$ cat config.mk
export PLATFORM = asap7
export DESIGN_NAME = cp0_ctrl
export DESIGN_NICKNAME = d
export VERILOG_FILES = /design/src/rtl/cp0_ctrl.sv
export SDC_FILE = /design/constraint.sdc
export NUM_CORES = 1
export LEC_CHECK = 0
export BUFFER_PORTS_ARGS = -buffer_cell BUFx4_ASAP7_75t_R
export CAP_MARGIN = 20
export CORE_ASPECT_RATIO = 1.1
export CORE_MARGIN = 1.5
export CORE_UTILIZATION = 40
export CORNER = BC
export CTS_CLUSTER_SIZE = 20
export DETAILED_ROUTE_END_ITERATION = 10
export HOLD_SLACK_MARGIN = 8.0
export MAX_ROUTING_LAYER = M5
export PLACE_DENSITY = 0.69
export SLEW_MARGIN = 20
export SYNTH_ARGS = -nofsm -noshare
export SYNTH_HDL_FRONTEND = slang
export SYNTH_SLANG_ARGS = --single-unit
$ cat constraint.sdc
# times in ps, capacitances in fF
create_clock -name clk -period 320 [get_ports clk]
set_input_delay 48 -clock clk [delete_from_list [all_inputs] [get_ports clk]]
set_output_delay 48 -clock clk [all_outputs]
set_load 5 [all_outputs]
$ cat src/rtl/cp0_ctrl.sv
// Coprocessor 0 for the pipelined MIPS core, placed at the M stage.
// Holds SR, Cause, EPC, PRId, Count and Compare. It arbitrates external
// interrupts, the Count/Compare timer interrupt and synchronous exceptions.
// exc_take tells the hazard and PC logic to flush and redirect to the handler.
module cp0_ctrl #(
  parameter int          NUM_HWINT  = 5,
  parameter int          TIMER_EN   = 1,
  parameter int          COUNT_DIV  = 0,
  parameter logic [31:0] PRID_VALUE = 32'h0000_0056
) (
  input  logic                 clk,
  input  logic                 reset,
  input  logic [4:0]           addr,
  input  logic [31:0]          wdata,
  input  logic                 we,
  input  logic [31:0]          pc,
  input  logic                 bd,
  input  logic                 exc_req,
  input  logic [4:0]           exc_code,
  input  logic [NUM_HWINT-1:0] hwint,
  input  logic                 eret,
  output logic [31:0]          rdata,
  output logic [31:0]          epc,
  output logic                 exc_take,
  output logic                 int_req
);

  localparam logic       TEN     = (TIMER_EN != 0);
  localparam logic [4:0] HW_MASK = 5'((32'd1 << NUM_HWINT) - 32'd1);
  // IM/IP bits [15:10]; bits without a source line read as zero
  localparam logic [5:0] LINE_MASK = {TEN, HW_MASK};
  localparam logic [3:0] DIV_MAX   = 4'((32'd1 << COUNT_DIV) - 32'd1);

  logic [5:0]  im_q, im_d;
  logic        exl_q, exl_d;
  logic        ie_q, ie_d;
  logic [4:0]  ip_hw_q;
  logic        bd_q, bd_d;
  logic [4:0]  exccode_q, exccode_d;
  logic [31:0] epc_q, epc_d;
  logic [31:0] count_q, count_d;
  logic [31:0] compare_q, compare_d;
  logic        pend_q, pend_d;
  logic [3:0]  div_q, div_d;

  logic [5:0]  ip_v;
  logic [5:0]  im_v;
  logic        wr_ok;
  logic        cnt_tick;
  logic        count_wr;
  logic        cmp_wr;
  logic [31:0] count_inc;

  // Interrupt/exception arbitration and the write-enable gate for mtc0
  always_comb begin
    ip_v      = {pend_q & TEN, ip_hw_q};
    im_v      = im_q & LINE_MASK;
    int_req   = (|(ip_v & im_v)) & ie_q & ~exl_q;
    exc_take  = int_req | (exc_req & ~exl_q);
    wr_ok     = we & ~exc_take;
    count_wr  = wr_ok && (addr == 5'd9);
    cmp_wr    = wr_ok && (addr == 5'd11);
    cnt_tick  = (div_q == DIV_MAX);
    count_inc = count_q + 32'd1;
    epc       = epc_q;
  end

  // Next-state for status, cause, EPC and the timer
  always_comb begin
    im_d      = im_q;
    exl_d     = exl_q;
    ie_d      = ie_q;
    bd_d      = bd_q;
    exccode_d = exccode_q;
    epc_d     = epc_q;
    count_d   = count_q;
    compare_d = compare_q;
    pend_d    = pend_q;
    div_d     = cnt_tick ? 4'd0 : div_q + 4'd1;

    if (exc_take) begin
      // Taking an exception overrides any mtc0 or eret in the same cycle
      epc_d     = bd ? (pc - 32'd4) : pc;
      bd_d      = bd;
      exccode_d = int_req ? 5'd0 : exc_code;
      exl_d     = 1'b1;
    end else begin
      if (wr_ok && addr == 5'd12) begin
        im_d  = wdata[15:10];
        exl_d = wdata[1];
        ie_d  = wdata[0];
      end
      if (wr_ok && addr == 5'd14) epc_d = wdata;
      // eret wins over an SR write to EXL in the same cycle
      if (eret) exl_d = 1'b0;
    end

    // Timer keeps running regardless of exceptions; an explicit Count write
    // replaces the increment, a Compare write acknowledges the interrupt.
    if (count_wr)      count_d = wdata;
    else if (cnt_tick) count_d = count_inc;

    if (cmp_wr) begin
      compare_d = wdata;
      pend_d    = 1'b0;
    end else if (cnt_tick && !count_wr && count_inc == compare_q) begin
      pend_d = TEN;
    end
  end

  // State registers with synchronous reset
  always_ff @(posedge clk) begin
    if (reset) begin
      im_q      <= '0;
      exl_q     <= 1'b0;
      ie_q      <= 1'b0;
      ip_hw_q   <= '0;
      bd_q      <= 1'b0;
      exccode_q <= '0;
      epc_q     <= '0;
      count_q   <= '0;
      compare_q <= '0;
      pend_q    <= 1'b0;
      div_q     <= '0;
    end else begin
      im_q      <= im_d;
      exl_q     <= exl_d;
      ie_q      <= ie_d;
      ip_hw_q   <= 5'(hwint);
      bd_q      <= bd_d;
      exccode_q <= exccode_d;
      epc_q     <= epc_d;
      count_q   <= count_d;
      compare_q <= compare_d;
      pend_q    <= pend_d;
      div_q     <= div_d;
    end
  end

  // mfc0 read mux; reads see the registered value, never a same-cycle write
  always_comb begin
    rdata = 32'd0;
    case (addr)
      5'd12: rdata = {16'b0, im_v, 8'b0, exl_q, ie_q};
      5'd13: rdata = {bd_q, 15'b0, ip_v, 3'b0, exccode_q, 2'b0};
      5'd14: rdata = epc_q;
      5'd15: rdata = PRID_VALUE;
      5'd9:  rdata = TEN ? count_q : 32'd0;
      5'd11: rdata = TEN ? compare_q : 32'd0;
      default: rdata = 32'd0;
    endcase
  end

endmodule
==> out/qor.txt, run 1 <==
SYNTH
------------------------------------------------------------------------------------
Net count after synthesis .............................................         1008
Synth warnings ........................................................            1
Mapped cell area ......................................................      118 µm²
Netlist cell types ....................................................           37
Post-synthesis sequential area ratio ..................................        29.8%
Synth Area per Inst ...................................................    0.127 µm²
Cell count after synthesis ............................................          923
Flip-flop and latch count after synthesis .............................          120

WORST SETUP PATH
------------------------------------------------------------------------------------
Kind of critical path .................................................   reg -> reg
Ordered list of cells on the worst path ............................... OR4x1 -> OR5x2 -> OR4x1 -> XOR2x2 -> XOR2x2 -> OA211x2 -> AND5x1 -> AO31x2
Worst-path cell with the longest stage delay ..........................     DFFHQNx1
Startpoint types ......................................................    flip-flop
Data arrival, critical path ...........................................       352 ps
Critical register-to-register path endpoint ...........................       pend_q
Critical Path Sink Type ...............................................    flip-flop
Launch point of the worst path ........................................   count_q[9]
Count of buffering cells on the critical path with inverters included .            0
Worst reg-to-reg path cell count ......................................            8
CP delay by family, top ............................................... simple AND/OR/NAND/NOR gates
Origin of the critical flop-to-flop path ..............................   count_q[9]
Critical Path Sink ....................................................       pend_q
Worst stage delay on the critical path ................................        52 ps
Max FO, Critical Path .................................................            7
Total stage count of the critical path ................................            8
Worst reg2reg setup slack .............................................        22 ps
Required time at the endpoint of the critical path ....................       374 ps

ROUTING
------------------------------------------------------------------------------------
Pre-Repair DR Iteration Count .........................................            4
Vias/cell .............................................................         7.77
DRC viols .............................................................            0
1st-iter DRT viols ....................................................          189
Antenna Nets Post-Route ...............................................            0
Total Routed Length ...................................................      3170 µm
Post-detailed-route wirelength per cell ...............................      2.61 µm
Total via count after detailed routing ................................         9447

CLOCK TREE
------------------------------------------------------------------------------------
Clock slew seen by the registers of the worst setup and hold paths ....        14 ps
TritonCTS buffer count ................................................           17
Clock tree from TritonCTS .............................................        built
Clock tree sinks ......................................................          120
Maximum root-to-sink buffer count .....................................            2
Buffer type at the clock tree root ....................................        BUFx4
H-tree depth ..........................................................            4
Post-CTS Setup Inserts ................................................            0
Clock insertion delay at the later pin of the skew report .............        64 ps

TIMING
------------------------------------------------------------------------------------
Total negative slack for setup checks .................................         0 ps
Final hold violations .................................................            0
Final Cycle Share .....................................................        93.2%
Setup repair after global routing missed its margin ...................        false
Final worst slack .....................................................      21.8 ps
Final Critical Period .................................................       298 ps
Final Slew Violations .................................................            0
Fmax achieved .........................................................     3.35 GHz
Transition time of the tightest slew-check pin ........................      95.1 ps
Final-report setup violation count ....................................            0
Maximum clock skew at final layout ....................................      5.14 ps
Hold WS ...............................................................      10.3 ps
Max transition margin .................................................        70.3%

FINAL LAYOUT
------------------------------------------------------------------------------------
Total non-filler cell area in the finished layout .....................      142 µm²
Count of fill cells added during filler insertion .....................         1434
Antenna diode count ...................................................            0
Fin nets ..............................................................         1156
Area Overhead vs Synth ................................................        20.7%
Fraction of final layout cells with drive strength greater than 1 .....        49.6%

FLOORPLAN
------------------------------------------------------------------------------------
Vertical die dimension ................................................      21.0 µm
Area of the core region ...............................................      291 µm²
Die area ..............................................................      406 µm²
Number of cell rows ...................................................           66
Top Ports .............................................................          151
Effective utilization at floorplan ....................................        40.4%
Die W .................................................................      19.3 µm

PLACED DESIGN
------------------------------------------------------------------------------------
Worst slack after detailed placement ..................................      16.7 ps
Hpwl dp ...............................................................      2480 µm
Final GP Congestion ...................................................        0.644
Area after detailed placement .........................................      135 µm²
Count of input and output buffers .....................................          150

GRT
------------------------------------------------------------------------------------
Total overflow reported by the global router ..........................            0
Via count of the first global-routing pass ............................         8443
GRT Util Overall ......................................................        12.1%
Global-route wire length before repair ................................      4710 µm
Maximum number of pins on one net before global-route repair ..........           59

HOLD PATH
------------------------------------------------------------------------------------
Hold crit path type ...................................................    in -> reg

PWR
------------------------------------------------------------------------------------
Tot Pwr ...............................................................      1570 µW
Max IR drop VDD .......................................................      4.03 mV
Static leakage ........................................................    0.0994 µW
Power density over the cells .......................................... 11100 nW/µm²

JOB
------------------------------------------------------------------------------------
Max Cap Viol ..........................................................            0

STATUS
------------------------------------------------------------------------------------
Result of the run ..................................................... finished clean

-- final cells by class --
cell class	instances	area [µm²]	area share (%)
Clock buffer	20	4.27	3.01
Clock inverter	12	1.71	1.20
Inverter	91	3.98	2.81
Multi-Input combinational cell	640	73.0	51.5
Sequential cell	120	35.0	24.7
Tap cell	132	3.85	2.71
Timing Repair Buffer	201	20.0	14.1
-- power breakdown --
group	switching [µW]	internal (µW)	leakage, µW	total [µW]
Sequential	21.3	593	0.0196	614
Combinational	117	130	0.0746	247
Clock	296	409	0.00515	705
-- cell families (layout without fill, tap and decap cells) --
kind of cell / count (synthesis) / in the layout / share of synthesized area, %
compound gates: 253 / 253 / 27.3
flops: 120 / 120 / 29.8
xor+xnor: 76 / 76 / 10.4
simple gates: 311 / 311 / 24.4
buf+inv: 163 / 324 / 8.12
-- through the flow --
step / utilization, % / std cells
after floorplan: - / 923
after detailed placement: 46.6 / 1177
after global routing: 48.8 / 1216
after CTS: 48.7 / 1214
final: 48.8 / 1216
after global placement: 46.6 / 1177
-- metal layers --
metal  routed length [µm]  up-vias  share of wire [%]  track usage (%)
M5                    164        0                5.2             3.28
M4                    278      136                8.8             2.12
M3                   1500      589                 47             18.1
M7                      0        -                  0                -
M1                      -     3586                  -                -
M6                      0        0                  0                -
M2                   1230     5136                 39             21.9
-- flip-flops by register name, indices dropped and copies added, names as in the netlist --
register,flops
count_q,32
compare_q,32
ie_q,1
im_q,6
exl_q,1
exccode_q,5
bd_q,1
epc,32
pend_q,1
ip_hw_q,5
div_q,4
-- cells in the final DEF, fill, tap and decap left out, types with 5 or more instances in the layout --
master and instances:
OR3x1 68, INVx5 5, OR3x2 6, AND3x1 28, OA211x2 98, NAND2x1 94, NOR2x1 19, OA22x2 12
OR5x1 10, OR2x2 25, XOR2x2 36, BUFx3 38, AO21x1 29, AND2x2 32, AND4x1 6, AOI211x1 19
OAI21x1 31, DFFHQNx1 120, OA21x2 21, INVx1 91, OA222x2 29, BUFx2 7, XNOR2x2 40, BUFx10 16
BUFx4 151, OR4x1 13, BUFx6f 6
-- repair_timing --
action                                 in CTS  in global routing
endpoints found under the hold margin       5                  2
hold buffers                                5                  2
gates resized for setup                     0                  0
-- cell usage after synthesis --
master | n | area, µm²
OAI22x1 | 4 | 0.583
BUFx6f | 3 | 0.437
AOI211x1 | 19 | 3.32
AND4x1 | 6 | 0.612
OR5x2 | 1 | 0.131
AO21x1 | 29 | 2.54
XNOR2x2 | 40 | 6.42
OA22x2 | 12 | 1.75
NOR3x2 | 1 | 0.292
OA222x2 | 29 | 5.07
OA21x2 | 21 | 2.14
AND5x1 | 3 | 0.350
BUFx2 | 65 | 4.74
OA211x2 | 98 | 11.4
AND2x2 | 32 | 2.80
BUFx4f | 1 | 0.117
DFFHQNx1 | 120 | 35.0
AND5x2 | 1 | 0.292
AOI22x1 | 2 | 0.292
NOR2x1 | 19 | 1.66
AOI21x1 | 3 | 0.350
OAI21x1 | 31 | 3.62
NAND3x1 | 4 | 0.642
OR2x2 | 25 | 2.19
OR4x1 | 13 | 1.33
OR5x1 | 10 | 1.17
NAND2x1 | 94 | 8.22
AND3x1 | 28 | 2.45
XOR2x2 | 36 | 5.77
OA33x2 | 1 | 0.146
AOI221x1 | 2 | 0.408
OA31x2 | 1 | 0.219
OR3x1 | 69 | 6.04
AO31x2 | 1 | 0.233
BUFx3 | 3 | 0.262
INVx1 | 91 | 3.98
OR3x2 | 5 | 0.510
-- worst min path at each step --
| stage | depth (start not counted) | end | slack [ps] | startpoint |
|---|---|---|---|---|
| floorplan | 2 | div_q[2] | 46 | div_q[2] |
| global placement | 2 | div_q[2] | 47 | div_q[2] |
| detailed placement | 2 | div_q[2] | 48 | div_q[2] |
| CTS | 2 | exccode_q[2] | 10 | exc_code[2] |
| global route | 2 | exccode_q[1] | 8 | exc_code[1] |
| finish | 2 | compare_q[28] | 10 | wdata[28] |
Power figures use the tool's default switching activity.
==> run 2: changes to the inputs <==
- GPL_TIMING_DRIVEN: unset -> 0
==> out/qor.txt, run 2 (synthesized netlist as in run 1, its figures left out) <==
WORST SETUP PATH
---------------------------------------------------------------------------------
Worst reg-to-reg path cell count ...................................           10   +2
Critical register-to-register path endpoint ........................       pend_q
Critical Path Sink Type ............................................    flip-flop
Launch point of the worst path .....................................   count_q[2]
Origin of the critical flop-to-flop path ...........................   count_q[2]
Max FO, Critical Path ..............................................           10   +3
Worst reg2reg setup slack ..........................................         7 ps   -15 ps
Required time at the endpoint of the critical path .................       374 ps   about the same
Startpoint types ...................................................    flip-flop
Data arrival, critical path ........................................       368 ps   +15 ps
Kind of critical path ..............................................   reg -> reg

CLOCK TREE
---------------------------------------------------------------------------------
Maximum root-to-sink buffer count ..................................            2   unchanged
Clock tree from TritonCTS ..........................................        built
Buffer type at the clock tree root .................................        BUFx4
Clock slew seen by the registers of the worst setup and hold paths .        12 ps   -2 ps
H-tree depth .......................................................            4   unchanged
TritonCTS buffer count .............................................           17   unchanged
Clock tree sinks ...................................................          120   unchanged
Clock insertion delay at the later pin of the skew report ..........        64 ps   about the same

FINAL LAYOUT
---------------------------------------------------------------------------------
Fin nets ...........................................................         1187   +2.7%
Total non-filler cell area in the finished layout ..................      144 µm²   +1.2%
Antenna diode count ................................................            0   unchanged
Area Overhead vs Synth .............................................        22.2%
Commonest cells after routing, fill and taps aside ................. BUFx4, DFFHQNx1, OA211x2, NAND2x1, INVx1
Fraction of final layout cells with drive strength greater than 1 ..        50.9%   +1.3 points
Final core area utilization ........................................        49.4%   +0.60 points
Most common cell after layout, fill and taps aside .................        BUFx4

GRT
---------------------------------------------------------------------------------
Maximum number of pins on one net before global-route repair .......           29   -51%
Total overflow reported by the global router .......................            0   unchanged
Global routing M3 resource utilization .............................        21.5%   +3.4 points
Most utilized layer in the global route result .....................           M2
Global-route wire length before repair .............................      5140 µm   +9.0%
Global-route M2 utilization ........................................        22.7%   +0.87 points
Via count of the first global-routing pass .........................         8865   +5.0%
GRT Util Overall ...................................................        13.5%   +1.4 points
Grt M4 use .........................................................        2.79%   +0.67 points

HOLD PATH
---------------------------------------------------------------------------------
Worst min-delay path endpoint ......................................         bd_q
Worst hold path cell count .........................................            2   unchanged
Worst hold path startpoint .........................................           bd
Hold crit path type ................................................    in -> reg

ROUTING
---------------------------------------------------------------------------------
1st-iter DRT viols .................................................          240   +27%
Post-detailed-route wirelength per cell ............................      2.85 µm   +9.1%
Vias/cell ..........................................................         7.92   +1.9%
Total M3 wirelength after detailed routing .........................      1760 µm   +18%
Total via count after detailed routing .............................         9872   +4.5%
Pre-Repair DR Iteration Count ......................................            5   +1
Total length of routed M4 wires ....................................       347 µm   +25%
DRC viols ..........................................................            0   unchanged
Total Routed Length ................................................      3550 µm   +12%
M2 WL ..............................................................      1260 µm   +2.1%
Antenna Nets Post-Route ............................................            0   unchanged

FLOORPLAN
---------------------------------------------------------------------------------
Area of the core region ............................................      291 µm²   unchanged
Top Ports ..........................................................          151   unchanged
Die W ..............................................................      19.3 µm   unchanged
Die area ...........................................................      406 µm²   unchanged
Vertical die dimension .............................................      21.0 µm   unchanged
Effective utilization at floorplan .................................        40.4%   unchanged
Number of cell rows ................................................           66   unchanged

TIMING
---------------------------------------------------------------------------------
Setup repair after global routing missed its margin ................        false
Hold WS ............................................................      12.0 ps   +1.66 ps
Max transition margin ..............................................        76.4%   +6.1 points
Final-report setup violation count .................................            0   unchanged
Transition time of the tightest slew-check pin .....................      75.5 ps   -19.5 ps
Final Cycle Share ..................................................        97.8%   +4.6 points
Final Critical Period ..............................................       313 ps   +14.8 ps
Final Slew Violations ..............................................            0   unchanged
Fmax achieved ......................................................     3.19 GHz   -4.7%
Final hold violations ..............................................            0   unchanged
Maximum clock skew at final layout .................................      4.52 ps   -0.621 ps

PLACED DESIGN
---------------------------------------------------------------------------------
Count of input and output buffers ..................................          149   -0.67%
Final GP Congestion ................................................        0.652   +1.1%
Area after detailed placement ......................................      137 µm²   +0.92%
Hpwl dp ............................................................      2840 µm   +15%

PWR
---------------------------------------------------------------------------------
Static leakage .....................................................     0.100 µW   +0.84%
Power density over the cells ....................................... 11400 nW/µm²   +3.5%
Max IR drop VDD ....................................................      4.03 mV   about the same

STATUS
---------------------------------------------------------------------------------
Result of the run .................................................. finished clean

JOB
---------------------------------------------------------------------------------
Max Cap Viol .......................................................            0   unchanged

-- run 2: changes by cell type in the layout (fill, tap and decap cells not counted), sizes merged --
cell / change
BUF: +37
INV: -4
CKINVDC: -2
-- run 2: layout make-up --
type,instances,area (µm²)
buffer,70,5.42
clock buffer,26,5.69
timing repair buffer,162,16.2
multi-input combinational,640,73.0
sequential,120,35.0
clock inverter,6,0.481
inverter,91,3.98
tap,132,3.85
fill,1535,147
-- run 2: worst max path at each step --
stage | end | slack [ps] | cells past startpoint
after floorplan | pend_q | 21 | 10
after global placement | epc[31] | -9 | 10
after detailed placement | epc[31] | -9 | 10
after CTS | pend_q | 8 | 10
after global routing | pend_q | 3 | 10
final | pend_q | 7 | 10
-- run 2: what timing repair did --
action | CTS | global route
setup endpoints to repair | 1 | 0
setup buffers | 0 | 0
hold endpoints to repair | 7 | 7
gates resized for setup | 1 | 0
hold buffers | 6 | 7
-- run 2: routing by layer --
| metal | vias up | part of all wire, % |
|---|---|---|
| M7 | - | 0 |
| M6 | 0 | 0 |
| M5 | 0 | 5.0 |
| M4 | 176 | 9.8 |
| M3 | 684 | 50 |
| M2 | 5364 | 35 |
| M1 | 3648 | - |
-- run 2: critical path, stage by stage (launching register included) --
cell and delay, ps:
DFFHQNx1 53, OR5x1 40, BUFx6f 18, OR3x2 29, BUFx6f 18, OR4x1 26
XOR2x2 27, XOR2x2 24, OA211x2 20, AND5x1 31, AO31x2 17
-- run 2: power breakdown --
| part | internal [µW] | total (µW) | switching, µW | leakage (µW) |
|---|---|---|---|---|
| clock network | 512 | 773 | 261 | 0.00582 |
| logic | 132 | 253 | 121 | 0.0748 |
| registers | 594 | 616 | 22.4 | 0.0196 |
| total | 1240 | 1640 | 404 | 0.100 |
-- run 2: through the flow --
step | worst slack, ps | power [µW] | std cells | setup TNS (ps)
3_3_place_gp | -8.96 | 882 | 1204 | -8.96
5_1_grt | 2.72 | 1670 | 1247 | 0
4_1_cts | 7.60 | 1640 | 1240 | 0
6_report | 6.99 | 1640 | 1247 | 0
3_5_place_dp | -9.25 | 883 | 1204 | -9.25
2_1_floorplan | 20.9 | 780 | 923 | 0
